$ cat config.mk
export PLATFORM = asap7
export DESIGN_NAME = rv32_trap_ctrl_flat
export DESIGN_NICKNAME = d
export VERILOG_FILES = /design/src/rtl/rv32_trap_ctrl_pkg.sv /design/src/rtl/rv32_trap_ctrl_if.sv /design/src/rtl/rv32_trap_ctrl_irq_prio.sv /design/src/rtl/rv32_trap_ctrl.sv /design/src/flat_wrapper.sv
export SDC_FILE = /design/constraint.sdc
export NUM_CORES = 1
export LEC_CHECK = 0
export BUFFER_PORTS_ARGS = -buffer_cell BUFx2_ASAP7_75t_R
export CORE_ASPECT_RATIO = 1.1
export CORE_MARGIN = 1
export CORE_UTILIZATION = 43
export CORNER = TC
export DETAILED_ROUTE_END_ITERATION = 8
export HOLD_SLACK_MARGIN = 8.0
export PLACE_DENSITY = 0.79
export SLEW_MARGIN = 0
export SYNTH_ARGS = -nofsm -noshare
export SYNTH_HDL_FRONTEND = slang
export SYNTH_HIERARCHICAL = 1
export SYNTH_MINIMUM_KEEP_SIZE = 0
export SYNTH_SLANG_ARGS = --single-unit
export TNS_END_PERCENT = 5
$ cat constraint.sdc
# times in ps, capacitances in fF
create_clock -name clk -period 250 [get_ports clk]
set_input_delay 0 -clock clk [delete_from_list [all_inputs] [get_ports clk]]
set_output_delay 0 -clock clk [all_outputs]
set_load 1 [all_outputs]
$ cat src/rtl/rv32_trap_ctrl_pkg.sv
// Shared types and constants for the RV32 machine-mode trap sequencer.
// Latency: n/a (declarations only).
// Backpressure: n/a.
package rv32_trap_pkg;

    // Trap-entry and MRET sequences share one state register.
    typedef enum logic [2:0] {
        ST_IDLE,
        ST_EPC,
        ST_CAUSE,
        ST_TVAL,
        ST_STATUS,
        ST_REDIRECT,
        ST_MSTATUS,
        ST_MREDIR
    } state_t;

    localparam logic [11:0] CSR_MSTATUS = 12'h300;
    localparam logic [11:0] CSR_MEPC    = 12'h341;
    localparam logic [11:0] CSR_MCAUSE  = 12'h342;
    localparam logic [11:0] CSR_MTVAL   = 12'h343;

    localparam logic [4:0] CAUSE_MSI       = 5'd3;
    localparam logic [4:0] CAUSE_MTI       = 5'd7;
    localparam logic [4:0] CAUSE_MEI       = 5'd11;
    localparam logic [4:0] CAUSE_PLAT_BASE = 5'd16;
    localparam logic [4:0] CAUSE_ILLEGAL   = 5'd2;

    localparam int MSTATUS_MIE    = 3;
    localparam int MSTATUS_MPIE   = 7;
    localparam int MSTATUS_MPP_LO = 11;
    localparam int MSTATUS_MPP_HI = 12;

    localparam logic [1:0] PRIV_M = 2'b11;
    localparam logic [1:0] PRIV_U = 2'b00;

    // Environment calls carry no useful mtval.
    function automatic logic is_ecall(input logic [4:0] code);
        return (code == 5'd8) || (code == 5'd9) || (code == 5'd11);
    endfunction

endpackage

$ cat src/rtl/rv32_trap_ctrl_if.sv
// Pipeline and CSR-file side signals of the trap sequencer.
// Latency: n/a (wiring only).
// Backpressure: stall tells the core to hold while a sequence runs.
interface rv32_trap_ctrl_if #(parameter int NUM_PLAT_IRQ = 8);
    logic                    exc_valid;
    logic [4:0]              exc_cause;
    logic [31:0]             exc_tval;
    logic [31:0]             cur_pc;
    logic                    instr_boundary;
    logic                    mret;
    logic                    irq_meip;
    logic                    irq_mtip;
    logic                    irq_msip;
    logic [NUM_PLAT_IRQ-1:0] plat_irq;
    logic [31:0]             mstatus_i;
    logic [31:0]             mie_i;
    logic [31:0]             mtvec_i;
    logic [31:0]             mepc_i;
    logic                    csr_we;
    logic [11:0]             csr_addr;
    logic [31:0]             csr_wdata;
    logic                    redirect_valid;
    logic [31:0]             redirect_pc;
    logic                    stall;
    logic [1:0]              priv_o;
    logic                    trap_active;

    modport master (
        output exc_valid, exc_cause, exc_tval, cur_pc, instr_boundary, mret,
               irq_meip, irq_mtip, irq_msip, plat_irq,
               mstatus_i, mie_i, mtvec_i, mepc_i,
        input  csr_we, csr_addr, csr_wdata, redirect_valid, redirect_pc,
               stall, priv_o, trap_active
    );

    modport slave (
        input  exc_valid, exc_cause, exc_tval, cur_pc, instr_boundary, mret,
               irq_meip, irq_mtip, irq_msip, plat_irq,
               mstatus_i, mie_i, mtvec_i, mepc_i,
        output csr_we, csr_addr, csr_wdata, redirect_valid, redirect_pc,
               stall, priv_o, trap_active
    );
endinterface

$ cat src/rtl/rv32_trap_ctrl_irq_prio.sv
// Fixed-priority interrupt picker: platform (lowest index) > MEI > MSI > MTI.
// Latency: combinational, zero cycles.
// Backpressure: none; the caller decides whether to take the interrupt.
module rv32_irq_prio
    import rv32_trap_pkg::*;
#(
    parameter int NUM_PLAT_IRQ = 8
) (
    // Packed as {plat[N-1:0], meip, mtip, msip}
    input  logic [NUM_PLAT_IRQ+2:0] pending,
    input  logic [NUM_PLAT_IRQ+2:0] enable,
    output logic                    irq_valid,
    output logic [4:0]              irq_cause
);
    localparam int IDX_MSI  = 0;
    localparam int IDX_MTI  = 1;
    localparam int IDX_MEI  = 2;
    localparam int IDX_PLAT = 3;

    logic [NUM_PLAT_IRQ+2:0] active;

    assign active    = pending & enable;
    assign irq_valid = |active;

    // Later assignments override earlier ones, so the list runs lowest priority first.
    always_comb begin
        irq_cause = 5'd0;
        if (active[IDX_MTI]) irq_cause = CAUSE_MTI;
        if (active[IDX_MSI]) irq_cause = CAUSE_MSI;
        if (active[IDX_MEI]) irq_cause = CAUSE_MEI;
        for (int i = NUM_PLAT_IRQ - 1; i >= 0; i--) begin
            if (active[IDX_PLAT + i]) irq_cause = CAUSE_PLAT_BASE + 5'(i);
        end
    end
endmodule

$ cat src/rtl/rv32_trap_ctrl.sv
// Trap/MRET sequencer: arbitrates exceptions vs interrupts vs MRET, writes CSRs, redirects fetch.
// Latency: trap accept N -> redirect N+5; MRET accept N -> redirect N+2. Vectored mode: RV32_TRAP_CTRL_VECTORED_EN.
// Backpressure: stall=1 outside IDLE; events offered then are dropped and must be re-presented.
module rv32_trap_ctrl
    import rv32_trap_pkg::*;
#(
    parameter int         NUM_PLAT_IRQ = 8,
    parameter logic [1:0] RESET_PRIV   = 2'b11
) (
    input  logic clk,
    input  logic reset,
    rv32_trap_ctrl_if.slave bus
);
    state_t      state, state_nxt;
    logic [31:0] lat_pc, lat_cause, lat_tval;
    logic        accept_trap;
    logic [31:0] acc_cause, acc_tval;
    logic        irq_valid, irq_take;
    logic [4:0]  irq_cause;
    logic [1:0]  priv_q, mpp_ret;
    logic        trap_q;
    logic [31:0] status_trap, status_mret, trap_target;
    logic        csr_we, redirect_valid;
    logic [11:0] csr_addr;
    logic [31:0] csr_wdata, redirect_pc;

    rv32_irq_prio #(.NUM_PLAT_IRQ(NUM_PLAT_IRQ)) u_prio (
        .pending   ({bus.plat_irq, bus.irq_meip, bus.irq_mtip, bus.irq_msip}),
        .enable    ({bus.mie_i[CAUSE_PLAT_BASE +: NUM_PLAT_IRQ], bus.mie_i[CAUSE_MEI],
                     bus.mie_i[CAUSE_MTI], bus.mie_i[CAUSE_MSI]}),
        .irq_valid (irq_valid),
        .irq_cause (irq_cause)
    );

    // U-mode is always interruptible by M-level interrupts; M-mode only with MIE set.
    assign irq_take = bus.instr_boundary && irq_valid
                   && (bus.mstatus_i[MSTATUS_MIE] || priv_q == PRIV_U);

    // mstatus images for trap entry and MRET, built from the live CSR value.
    always_comb begin
        status_trap                                 = bus.mstatus_i;
        status_trap[MSTATUS_MPIE]                   = bus.mstatus_i[MSTATUS_MIE];
        status_trap[MSTATUS_MIE]                    = 1'b0;
        status_trap[MSTATUS_MPP_HI:MSTATUS_MPP_LO]  = priv_q;
        status_mret                                 = bus.mstatus_i;
        status_mret[MSTATUS_MIE]                    = bus.mstatus_i[MSTATUS_MPIE];
        status_mret[MSTATUS_MPIE]                   = 1'b1;
        status_mret[MSTATUS_MPP_HI:MSTATUS_MPP_LO]  = PRIV_U;
        // Only M and U exist; any other MPP encoding returns to U.
        mpp_ret = (bus.mstatus_i[MSTATUS_MPP_HI:MSTATUS_MPP_LO] == PRIV_M) ? PRIV_M : PRIV_U;
    end

    // Trap vector: base address, optionally offset by cause for interrupts in vectored mode.
    always_comb begin
        trap_target = {bus.mtvec_i[31:2], 2'b00};
`ifdef RV32_TRAP_CTRL_VECTORED_EN
        if (lat_cause[31] && bus.mtvec_i[1:0] == 2'b01)
            trap_target = trap_target + {25'd0, lat_cause[4:0], 2'b00};
`endif
    end

`ifndef RV32_TRAP_CTRL_VECTORED_EN
    logic unused_mtvec_mode;
    assign unused_mtvec_mode = ^bus.mtvec_i[1:0];
`endif

    // Next-state, arbitration and per-state CSR/redirect outputs.
    always_comb begin
        state_nxt      = state;
        accept_trap    = 1'b0;
        acc_cause      = 32'd0;
        acc_tval       = 32'd0;
        csr_we         = 1'b0;
        csr_addr       = 12'd0;
        csr_wdata      = 32'd0;
        redirect_valid = 1'b0;
        redirect_pc    = 32'd0;
        unique case (state)
            ST_IDLE: begin
                if (bus.exc_valid) begin
                    accept_trap = 1'b1;
                    acc_cause   = {27'd0, bus.exc_cause};
                    acc_tval    = is_ecall(bus.exc_cause) ? 32'd0 : bus.exc_tval;
                end else if (irq_take) begin
                    accept_trap = 1'b1;
                    acc_cause   = {1'b1, 26'd0, irq_cause};
                end else if (bus.mret) begin
                    if (priv_q == PRIV_U) begin
                        accept_trap = 1'b1;
                        acc_cause   = {27'd0, CAUSE_ILLEGAL};
                    end else begin
                        state_nxt = ST_MSTATUS;
                    end
                end
                if (accept_trap) state_nxt = ST_EPC;
            end
            ST_EPC: begin
                csr_we    = 1'b1;
                csr_addr  = CSR_MEPC;
                csr_wdata = lat_pc & ~32'd3;
                state_nxt = ST_CAUSE;
            end
            ST_CAUSE: begin
                csr_we    = 1'b1;
                csr_addr  = CSR_MCAUSE;
                csr_wdata = lat_cause;
                state_nxt = ST_TVAL;
            end
            ST_TVAL: begin
                csr_we    = 1'b1;
                csr_addr  = CSR_MTVAL;
                csr_wdata = lat_tval;
                state_nxt = ST_STATUS;
            end
            ST_STATUS: begin
                csr_we    = 1'b1;
                csr_addr  = CSR_MSTATUS;
                csr_wdata = status_trap;
                state_nxt = ST_REDIRECT;
            end
            ST_REDIRECT: begin
                redirect_valid = 1'b1;
                redirect_pc    = trap_target;
                state_nxt      = ST_IDLE;
            end
            ST_MSTATUS: begin
                csr_we    = 1'b1;
                csr_addr  = CSR_MSTATUS;
                csr_wdata = status_mret;
                state_nxt = ST_MREDIR;
            end
            ST_MREDIR: begin
                redirect_valid = 1'b1;
                redirect_pc    = bus.mepc_i;
                state_nxt      = ST_IDLE;
            end
            default: state_nxt = ST_IDLE;
        endcase
    end

    // State register; reset abandons any sequence in flight.
    always_ff @(posedge clk or posedge reset) begin
        if (reset) state <= ST_IDLE;
        else       state <= state_nxt;
    end

    // Capture the accepted event so later CSR writes do not depend on the core holding it.
    always_ff @(posedge clk or posedge reset) begin
        if (reset) begin
            lat_pc    <= 32'd0;
            lat_cause <= 32'd0;
            lat_tval  <= 32'd0;
        end else if (accept_trap) begin
            lat_pc    <= bus.cur_pc;
            lat_cause <= acc_cause;
            lat_tval  <= acc_tval;
        end
    end

    // Privilege and trap_active change only at the end of the redirect-side states.
    always_ff @(posedge clk or posedge reset) begin
        if (reset) begin
            priv_q <= RESET_PRIV;
            trap_q <= 1'b0;
        end else begin
            if (state == ST_REDIRECT) begin
                priv_q <= PRIV_M;
                trap_q <= 1'b1;
            end
            if (state == ST_MSTATUS) priv_q <= mpp_ret;
            if (state == ST_MREDIR)  trap_q <= 1'b0;
        end
    end

    assign bus.csr_we         = csr_we;
    assign bus.csr_addr       = csr_addr;
    assign bus.csr_wdata      = csr_wdata;
    assign bus.redirect_valid = redirect_valid;
    assign bus.redirect_pc    = redirect_pc;
    assign bus.stall          = (state != ST_IDLE);
    assign bus.priv_o         = priv_q;
    assign bus.trap_active    = trap_q;
endmodule

$ cat src/flat_wrapper.sv
// flat-port wrapper written by rule: the top's interface ports become plain ports
module rv32_trap_ctrl_flat import rv32_trap_pkg::*;
#(
    parameter int         NUM_PLAT_IRQ = 8,
    parameter logic [1:0] RESET_PRIV   = 2'b11
)
  (clk, reset, bus_exc_valid, bus_exc_cause, bus_exc_tval, bus_cur_pc, bus_instr_boundary, bus_mret, bus_irq_meip, bus_irq_mtip, bus_irq_msip, bus_plat_irq, bus_mstatus_i, bus_mie_i, bus_mtvec_i, bus_mepc_i, bus_csr_we, bus_csr_addr, bus_csr_wdata, bus_redirect_valid, bus_redirect_pc, bus_stall, bus_priv_o, bus_trap_active);
  rv32_trap_ctrl_if #(.NUM_PLAT_IRQ(NUM_PLAT_IRQ)) bus_i ();
  input  logic clk;
  input  logic reset;
  input wire logic [$bits(bus_i.exc_valid)-1:0] bus_exc_valid;
  input wire logic [$bits(bus_i.exc_cause)-1:0] bus_exc_cause;
  input wire logic [$bits(bus_i.exc_tval)-1:0] bus_exc_tval;
  input wire logic [$bits(bus_i.cur_pc)-1:0] bus_cur_pc;
  input wire logic [$bits(bus_i.instr_boundary)-1:0] bus_instr_boundary;
  input wire logic [$bits(bus_i.mret)-1:0] bus_mret;
  input wire logic [$bits(bus_i.irq_meip)-1:0] bus_irq_meip;
  input wire logic [$bits(bus_i.irq_mtip)-1:0] bus_irq_mtip;
  input wire logic [$bits(bus_i.irq_msip)-1:0] bus_irq_msip;
  input wire logic [$bits(bus_i.plat_irq)-1:0] bus_plat_irq;
  input wire logic [$bits(bus_i.mstatus_i)-1:0] bus_mstatus_i;
  input wire logic [$bits(bus_i.mie_i)-1:0] bus_mie_i;
  input wire logic [$bits(bus_i.mtvec_i)-1:0] bus_mtvec_i;
  input wire logic [$bits(bus_i.mepc_i)-1:0] bus_mepc_i;
  output wire logic [$bits(bus_i.csr_we)-1:0] bus_csr_we;
  output wire logic [$bits(bus_i.csr_addr)-1:0] bus_csr_addr;
  output wire logic [$bits(bus_i.csr_wdata)-1:0] bus_csr_wdata;
  output wire logic [$bits(bus_i.redirect_valid)-1:0] bus_redirect_valid;
  output wire logic [$bits(bus_i.redirect_pc)-1:0] bus_redirect_pc;
  output wire logic [$bits(bus_i.stall)-1:0] bus_stall;
  output wire logic [$bits(bus_i.priv_o)-1:0] bus_priv_o;
  output wire logic [$bits(bus_i.trap_active)-1:0] bus_trap_active;
  assign bus_i.exc_valid = bus_exc_valid;
  assign bus_i.exc_cause = bus_exc_cause;
  assign bus_i.exc_tval = bus_exc_tval;
  assign bus_i.cur_pc = bus_cur_pc;
  assign bus_i.instr_boundary = bus_instr_boundary;
  assign bus_i.mret = bus_mret;
  assign bus_i.irq_meip = bus_irq_meip;
  assign bus_i.irq_mtip = bus_irq_mtip;
  assign bus_i.irq_msip = bus_irq_msip;
  assign bus_i.plat_irq = bus_plat_irq;
  assign bus_i.mstatus_i = bus_mstatus_i;
  assign bus_i.mie_i = bus_mie_i;
  assign bus_i.mtvec_i = bus_mtvec_i;
  assign bus_i.mepc_i = bus_mepc_i;
  assign bus_csr_we = bus_i.csr_we;
  assign bus_csr_addr = bus_i.csr_addr;
  assign bus_csr_wdata = bus_i.csr_wdata;
  assign bus_redirect_valid = bus_i.redirect_valid;
  assign bus_redirect_pc = bus_i.redirect_pc;
  assign bus_stall = bus_i.stall;
  assign bus_priv_o = bus_i.priv_o;
  assign bus_trap_active = bus_i.trap_active;
  rv32_trap_ctrl #(.NUM_PLAT_IRQ(NUM_PLAT_IRQ), .RESET_PRIV(RESET_PRIV)) u_core (.clk(clk), .reset(reset), .bus(bus_i));
endmodule
==> results.py, run 1 <==
metrics = {
    "place": {
        "detailed_place_hpwl_mm": 1.56,
        "place.port_buffers": 262,
        "place.gp.congestion": 0.610,
        "dp.cells": 968,
    },
    "sta": {
        "fmaxAchievable_ghz": 3.54,
        "final-setup-viol-count": 92,
        "timing.max_slew.rel_slack": 0.519,
        "rsz0062_at_grt": "true",
        "worstMarginPinSlew_ps": 154,
        "timing.final.hold_violations": 0,
        "fin_tns_setup_ps": -1887,
        "fin_crit_sh": 1.13,
        "min_period_ps": 282,
        "final_skew_ps": 3.50,
        "maxSlewViolCount": 0,
        "hold_slack_ps": 9.56,
        "final_critical_path_setup_slack_ps": -32.4,
    },
    "clock_network": {
        "cts_made_buffers": 9,
        "tritoncts_clock_tree": "done",
        "insertion_delay_ps": 63,
        "clkSinkCount": 73,
        "clkTransAtPathRegs_ps": 25,
        "cts.path.max_buffers": 2,
        "clock_tree_root_driver_cell": "BUFx4_ASAP7_75t_R",
        "clock_tree.htree_level_count": 3,
    },
    "finish": {
        "syn_to_final_growth_pct": 73.2,
        "final_net_count": 1383,
        "final_util": 0.760,
        "ant_cells": 0,
        "stdcell_count": 1273,
        "post_route_cells_drive_above_1_share": 0.668,
    },
    "routing": {
        "drt_pass1_iterations": 4,
        "vias_after_detailed_routing": 8002,
        "postRouteWirelength_mm": 2.58,
        "vias_per_cell": 6.29,
        "initialDrtViolationCount": 172,
        "routed_wire_length_per_instance_um": 2.02,
        "drcViolationCount": 0,
        "antenna_left": 0,
    },
    "grt": {
        "groute.usage.overall": 0.127,
        "grt_first_pass_wirelength_mm": 3.57,
        "grt_start_max_net_pins": 44,
        "overflow": 0,
        "first_global_vias": 7431,
    },
    "status": {
        "run_status": "complete, but fails checks",
        "failed_checks": "negative setup slack",
    },
    "synthesis": {
        "synth_seq_area_share": 0.392,
        "synth.top_cells.by_area": "DFFASRHQNx1_ASAP7_75t_R 39%, NAND2x1_ASAP7_75t_R 11%, AND2x2_ASAP7_75t_R 8.4%",
        "mapped_area_um2": 70.6,
        "yosys_warnings": 34,
        "post-synth-top-area-fraction": 0.392,
        "synth-seq-cells": 73,
        "synth_cell_types": 32,
        "synth_area_per_cell_um2": 0.133,
        "synthCells": 531,
        "synth_largest_area_cell": "DFFASRHQNx1_ASAP7_75t_R",
        "async_flop_share": 1.00,
        "ys.flop_type": "DFFASRHQNx1_ASAP7_75t_R",
    },
    "power_and_ir_drop": {
        "p_leak_nw": 99.4,
        "vdd_ir_drop_max_uv": 7000,
        "post-layout-total-power_mw": 2.65,
        "power_density_over_cell_area_nw_per_um2": 21700,
    },
    "worst_setup_path": {
        "timing_worst_setup_path_type": "flip-flop to output port",
        "cp_cell_sequence": "BUFx6f -> BUFx3 -> AND2x4 -> BUFx6f -> AO32x1 -> BUFx3",
        "critPathBufInv": 4,
        "r2r_slack_ps": -10,
        "critPathRequiredTime_ps": 250,
        "timing.critical_path.max_delay_family": "buffers and inverters",
        "cp_slowest_stage_delay_ps": 68,
        "signal_arrival_time_at_the_worst_endpoint_ps": 282,
        "crit_path_max_fanout": 8,
        "crit_slowest_cell": "DFFASRHQNx1_ASAP7_75t_R",
        "critPathCaptureType": "output port",
        "crit_path_launch_type": "flip-flop",
    },
    "floorplanning": {
        "die_area_um2": 219,
        "design.core.area_um2": 161,
        "row_count": 49,
        "io_pins": 295,
        "initial_core_util": 0.439,
        "width_of_the_die_um": 14.2,
        "die_h_um": 15.4,
    },
    "flow_run": {
        "cap_viol_max_count": 0,
    },
    "worst_hold_path": {
        "min-delay-path-class": "input pin to async pin",
    },
}
worst min-delay path, cell delays in order:
cell and delay (ps):
BUFx2_ASAP7_75t_R 15, BUFx2_ASAP7_75t_R 17, BUFx2_ASAP7_75t_R 18, INVx2_ASAP7_75t_R 7, BUFx3_ASAP7_75t_R 47
registers in the layout (all words and copies together) (netlist names):
| signal | flops |
|---|---|
| u_core/state | 3 |
| u_core/lat_tval | 32 |
| u_core/lat_cause | 6 |
| u_core/bus.trap_active | 1 |
| u_core/lat_pc | 30 |
| u_core/bus.priv_o | 1 |
cell usage in the layout, fill, tap and decap left out, types with 7 or more instances in the layout:
cell and count:
AO22x1_ASAP7_75t_R 9, OA21x2_ASAP7_75t_R 41, BUFx3_ASAP7_75t_R 71, TIELOx1_ASAP7_75t_R 7, AND2x2_ASAP7_75t_R 62, NOR2x1_ASAP7_75t_R 8
DFFASRHQNx1_ASAP7_75t_R 73, AO32x1_ASAP7_75t_R 25, NAND2x1_ASAP7_75t_R 86, INVx1_ASAP7_75t_R 49, TIEHIx1_ASAP7_75t_R 73, AO22x2_ASAP7_75t_R 33
BUFx6f_ASAP7_75t_R 14, BUFx2_ASAP7_75t_R 509, BUFx4_ASAP7_75t_R 9, AO21x1_ASAP7_75t_R 42
power breakdown:
group / total (mW) / internal [mW] / switching (mW) / leakage [nW]
registers: 0.676 / 0.559 / 0.117 / 12.8
clock network: 0.236 / 0.102 / 0.134 / 2.11
logic: 1.74 / 0.972 / 0.768 / 84.5
cell families (layout without fill, tap and decap cells):
family / count (synthesis) / count (layout) / synth area share
simple gates: 179 / 179 / 0.228
compound gates: 173 / 173 / 0.286
other cells: 2 / 80 / 0.00124
buf+inv: 104 / 670 / 0.0932
flops: 73 / 73 / 0.392
Yosys cell counts (2+ instances only):
library cell,number
AND2x2_ASAP7_75t_R,68
AND3x1_ASAP7_75t_R,5
AND4x1_ASAP7_75t_R,2
AO21x1_ASAP7_75t_R,42
AO221x1_ASAP7_75t_R,4
AO222x2_ASAP7_75t_R,5
AO22x1_ASAP7_75t_R,9
AO22x2_ASAP7_75t_R,33
AO32x1_ASAP7_75t_R,25
AOI211x1_ASAP7_75t_R,2
AOI22x1_ASAP7_75t_R,2
BUFx2_ASAP7_75t_R,38
BUFx3_ASAP7_75t_R,7
BUFx6f_ASAP7_75t_R,6
DFFASRHQNx1_ASAP7_75t_R,73
INVx1_ASAP7_75t_R,53
NAND2x1_ASAP7_75t_R,88
NOR2x1_ASAP7_75t_R,9
OA211x2_ASAP7_75t_R,5
OA21x2_ASAP7_75t_R,41
OA33x2_ASAP7_75t_R,2
OR3x1_ASAP7_75t_R,2
worst paths after layout:
check	start	end	cells after the start
setup / recovery	u_core/state[0]	bus_csr_wdata[22]	6
hold / removal	reset	u_core/lat_tval[25]	5
setup reg to reg	u_core/state[1]	u_core/lat_pc[8]	6
hold reg to reg	u_core/lat_pc[21]	u_core/lat_pc[21]	2
max in group asynchronous	reset	u_core/bus.priv_o[0]	5
min in group clk	bus_cur_pc[3]	u_core/lat_pc[3]	5
repair_timing:
action / in CTS / in global routing
resized for setup: 34 / 31
endpoints found under the setup margin: 67 / 111
cloned: 2 / 0
pin swaps: 4 / 23
hold buffers: 201 / 75
hold endpoints to repair: 144 / 40
setup buffers: 11 / 0
through the flow:
step	cell area [um2]	worst slack (ps)
finish	122	-32.4
CTS	116	-29.0
global route	122	-40.4
detailed placement	97.1	-27.8
global placement	97.1	-23.9
floorplan	74.4	-8.45
layout make-up:
type	count	area [um2]
clock inverters	5	0.467
repair buffers	601	47.1
clock buffers	11	1.27
well taps	98	2.86
multi-input cells	352	36.9
flip-flops and latches	73	27.7
tie cells	80	3.50
fillers	747	38.5
inverters	53	2.45
per-layer routing:
layer | GRT usage | routed length, um | vias to the layer above | part of all wire
M1 | - | - | 3010 | -
M2 | 0.251 | 705 | 4034 | 0.27
M3 | 0.263 | 1310 | 747 | 0.51
M4 | 0.0423 | 345 | 211 | 0.13
M5 | 0.0669 | 211 | 0 | 0.082
M6 | 0 | 0 | 0 | 0
M7 | 0 | 0 | - | 0
Note: power is estimated with default switching activity, not from simulation.
==> run 2: changes to the inputs <==
REMOVE_ABC_BUFFERS = 1   (was unset)
TNS_END_PERCENT = unset   (was 5)
==> run 2 against run 1 <==
Effect of this change:
- combinational power is 16% higher
- highest routed layer unchanged
- the run still ends with negative setup slack unresolved
- first-iteration DRC count is 35% higher
- worst setup slack worse by 7.0 ps
- critical path type unchanged
- largest power group unchanged
- final area is 4.7% higher
- largest cell class unchanged
- die area stayed put
- maximum frequency is 2.4% lower
- critical path depth is 1 lower
- via count is 3.4% higher
==> results.py, run 2 (synthesis gave the netlist of run 1 again) <==
metrics = {
    "flow_run": {
        "cap_viol_max_count": 0,
    },
    "status": {
        "run_status": "complete, but fails checks",
        "failed_checks": "negative setup slack",
    },
    "finish": {
        "syn_to_final_growth_pct": 81.3,
        "final_area_um2": 128,
        "largest_register_ff_count": 32,
        "final_net_count": 1398,
        "post_route_cells_drive_above_1_share": 0.693,
        "final_util": 0.796,
        "registers.top_by_ff_count": "u_core/lat_tval",
        "layout.cells.most_common_list": "504 x BUFx2_ASAP7_75t_R, 73 x DFFASRHQNx1_ASAP7_75t_R, 73 x TIEHIx1_ASAP7_75t_R",
        "most_frequent_standard_cell_in_the_layout_excluding_fill_and_tap_cells": "BUFx2_ASAP7_75t_R",
        "ant_cells": 0,
        "layout_top_registers": "u_core/lat_tval: 32 flops, u_core/lat_pc: 30 flops, u_core/lat_cause: 6 flops",
        "stdcell_count": 1286,
    },
    "sta": {
        "timing.final.hold_violations": 0,
        "worstMarginPinSlew_ps": 121,
        "final_critical_path_setup_slack_ps": -39.4,
        "timing.max_slew.rel_slack": 0.621,
        "fin_crit_sh": 1.16,
        "fmaxAchievable_ghz": 3.46,
        "final_skew_ps": 4.92,
        "min_period_ps": 289,
        "rsz0062_at_grt": "true",
        "hold_slack_ps": 10.2,
        "maxSlewViolCount": 0,
        "final-setup-viol-count": 137,
    },
    "worst_setup_path": {
        "rr_startpoint": "u_core/state[0]",
        "crit_path_launch_type": "flip-flop",
        "crit_path_max_fanout": 20,
        "critPathRequiredTime_ps": 250,
        "reg2reg_depth": 8,
        "regToRegEndpoint": "u_core/lat_tval[15]",
        "signal_arrival_time_at_the_worst_endpoint_ps": 289,
        "timing_worst_setup_path_type": "flip-flop to output port",
        "setup.worst_path.start": "u_core/state[1]",
        "r2r_slack_ps": -35,
        "critPathCaptureType": "output port",
        "crit_end": "bus_csr_wdata[2]",
    },
    "routing": {
        "vias_after_detailed_routing": 8278,
        "routed_wire_length_per_instance_um": 2.25,
        "antenna_left": 0,
        "vias_per_cell": 6.44,
        "initialDrtViolationCount": 233,
        "drt_pass1_iterations": 4,
        "postRouteWirelength_mm": 2.89,
        "drcViolationCount": 0,
    },
    "floorplanning": {
        "die_area_um2": 219,
        "width_of_the_die_um": 14.2,
        "die_h_um": 15.4,
        "io_pins": 295,
        "design.core.area_um2": 161,
        "initial_core_util": 0.439,
        "row_count": 49,
    },
    "power_and_ir_drop": {
        "post-layout-total-power_mw": 2.95,
        "seq_pwr_share": 0.235,
        "p_leak_nw": 111,
        "p_sw_mw": 1.12,
        "vdd_ir_drop_max_uv": 7550,
        "share_comb_of_total_power": 0.686,
        "cell_internal_pwr_mw": 1.83,
        "power.share.switching": 0.379,
        "power_density_over_cell_area_nw_per_um2": 23000,
        "pwr-share-clk": 0.079,
    },
    "clock_network": {
        "clock_tree_root_driver_cell": "BUFx4_ASAP7_75t_R",
        "clkSinkCount": 73,
        "insertion_delay_ps": 63,
        "cts_made_buffers": 9,
        "cts.path.max_buffers": 2,
        "tritoncts_clock_tree": "done",
        "clock_tree.htree_level_count": 3,
        "clkTransAtPathRegs_ps": 25,
    },
    "place": {
        "place.gp.congestion": 0.583,
        "dpl_cell_area_um2": 97.0,
        "dp.cells": 966,
        "detailed_place_hpwl_mm": 1.59,
        "place.port_buffers": 262,
    },
    "grt": {
        "overflow": 0,
        "groute.usage.overall": 0.137,
        "first_global_vias": 7447,
        "grt_first_pass_wirelength_mm": 3.80,
        "grt_start_max_net_pins": 35,
    },
    "worst_hold_path": {
        "min-delay-path-class": "input pin to flip-flop",
    },
}
-- run 2: repair_timing --
item	CTS	global route
setup buffers	17	7
endpoints found under the hold margin	98	42
hold buffers	203	61
pin swaps	36	22
resized for setup	90	56
cloned	12	10
setup endpoints to repair	99	136
-- run 2: worst min path at each step --
stage / endpoint / from / cells after the start
after floorplan: u_core/lat_tval[0] / bus_exc_tval[0] / 1
after global placement: u_core/lat_tval[22] / bus_exc_tval[22] / 2
after detailed placement: u_core/lat_tval[25] / bus_exc_tval[25] / 2
after CTS: u_core/lat_tval[5] / bus_exc_tval[5] / 4
after global routing: u_core/lat_pc[17] / bus_cur_pc[17] / 5
final: u_core/lat_pc[17] / bus_cur_pc[17] / 5
-- run 2: area by class of cell --
class / instances / area (um2)
repair buffers: 615 / 51.7
multi-input cells: 353 / 38.2
fillers: 622 / 32.7
flip-flops and latches: 73 / 27.7
tie cells: 80 / 3.50
well taps: 98 / 2.86
inverters: 53 / 2.48
clock buffers: 12 / 1.47
clock inverters: 2 / 0.146
-- run 2: metrics by stage --
step           setup slack (ps)  TNS (ps)
2_1_floorplan              -495    -62042
3_3_place_gp              -32.3     -1680
3_5_place_dp              -36.9     -1748
4_1_cts                   -31.4     -2063
5_1_grt                   -43.6     -4052
6_report                  -39.4     -3547
-- run 2: critical path: stages, from the launching register on --
cell and delay [ps]:
DFFASRHQNx1_ASAP7_75t_R 72, BUFx5_ASAP7_75t_R 43, NAND2x1_ASAP7_75t_R 14, OA211x2_ASAP7_75t_R 38
AO21x1_ASAP7_75t_R 26, BUFx2_ASAP7_75t_R 22
-- run 2: power by group through the flow --
stage	clock network, mW	registers (mW)	logic (mW)
global route	0.244	0.700	2.08
CTS	0.231	0.679	1.83
floorplan	0	0.729	0.899
finish	0.233	0.694	2.02
global placement	0	0.687	1.44
detailed placement	0	0.689	1.45
-- run 2: per-layer routing --
layer / track usage / part of all wire / vias to the layer above / wire [um]
M4: 0.0602 / 0.17 / 121 / 485
M6: 0 / 0 / 0 / 0
M1: - / - / 3043 / -
M3: 0.278 / 0.49 / 872 / 1410
M2: 0.291 / 0.30 / 4242 / 872
M7: 0 / 0 / - / 0
M5: 0.0425 / 0.042 / 0 / 121
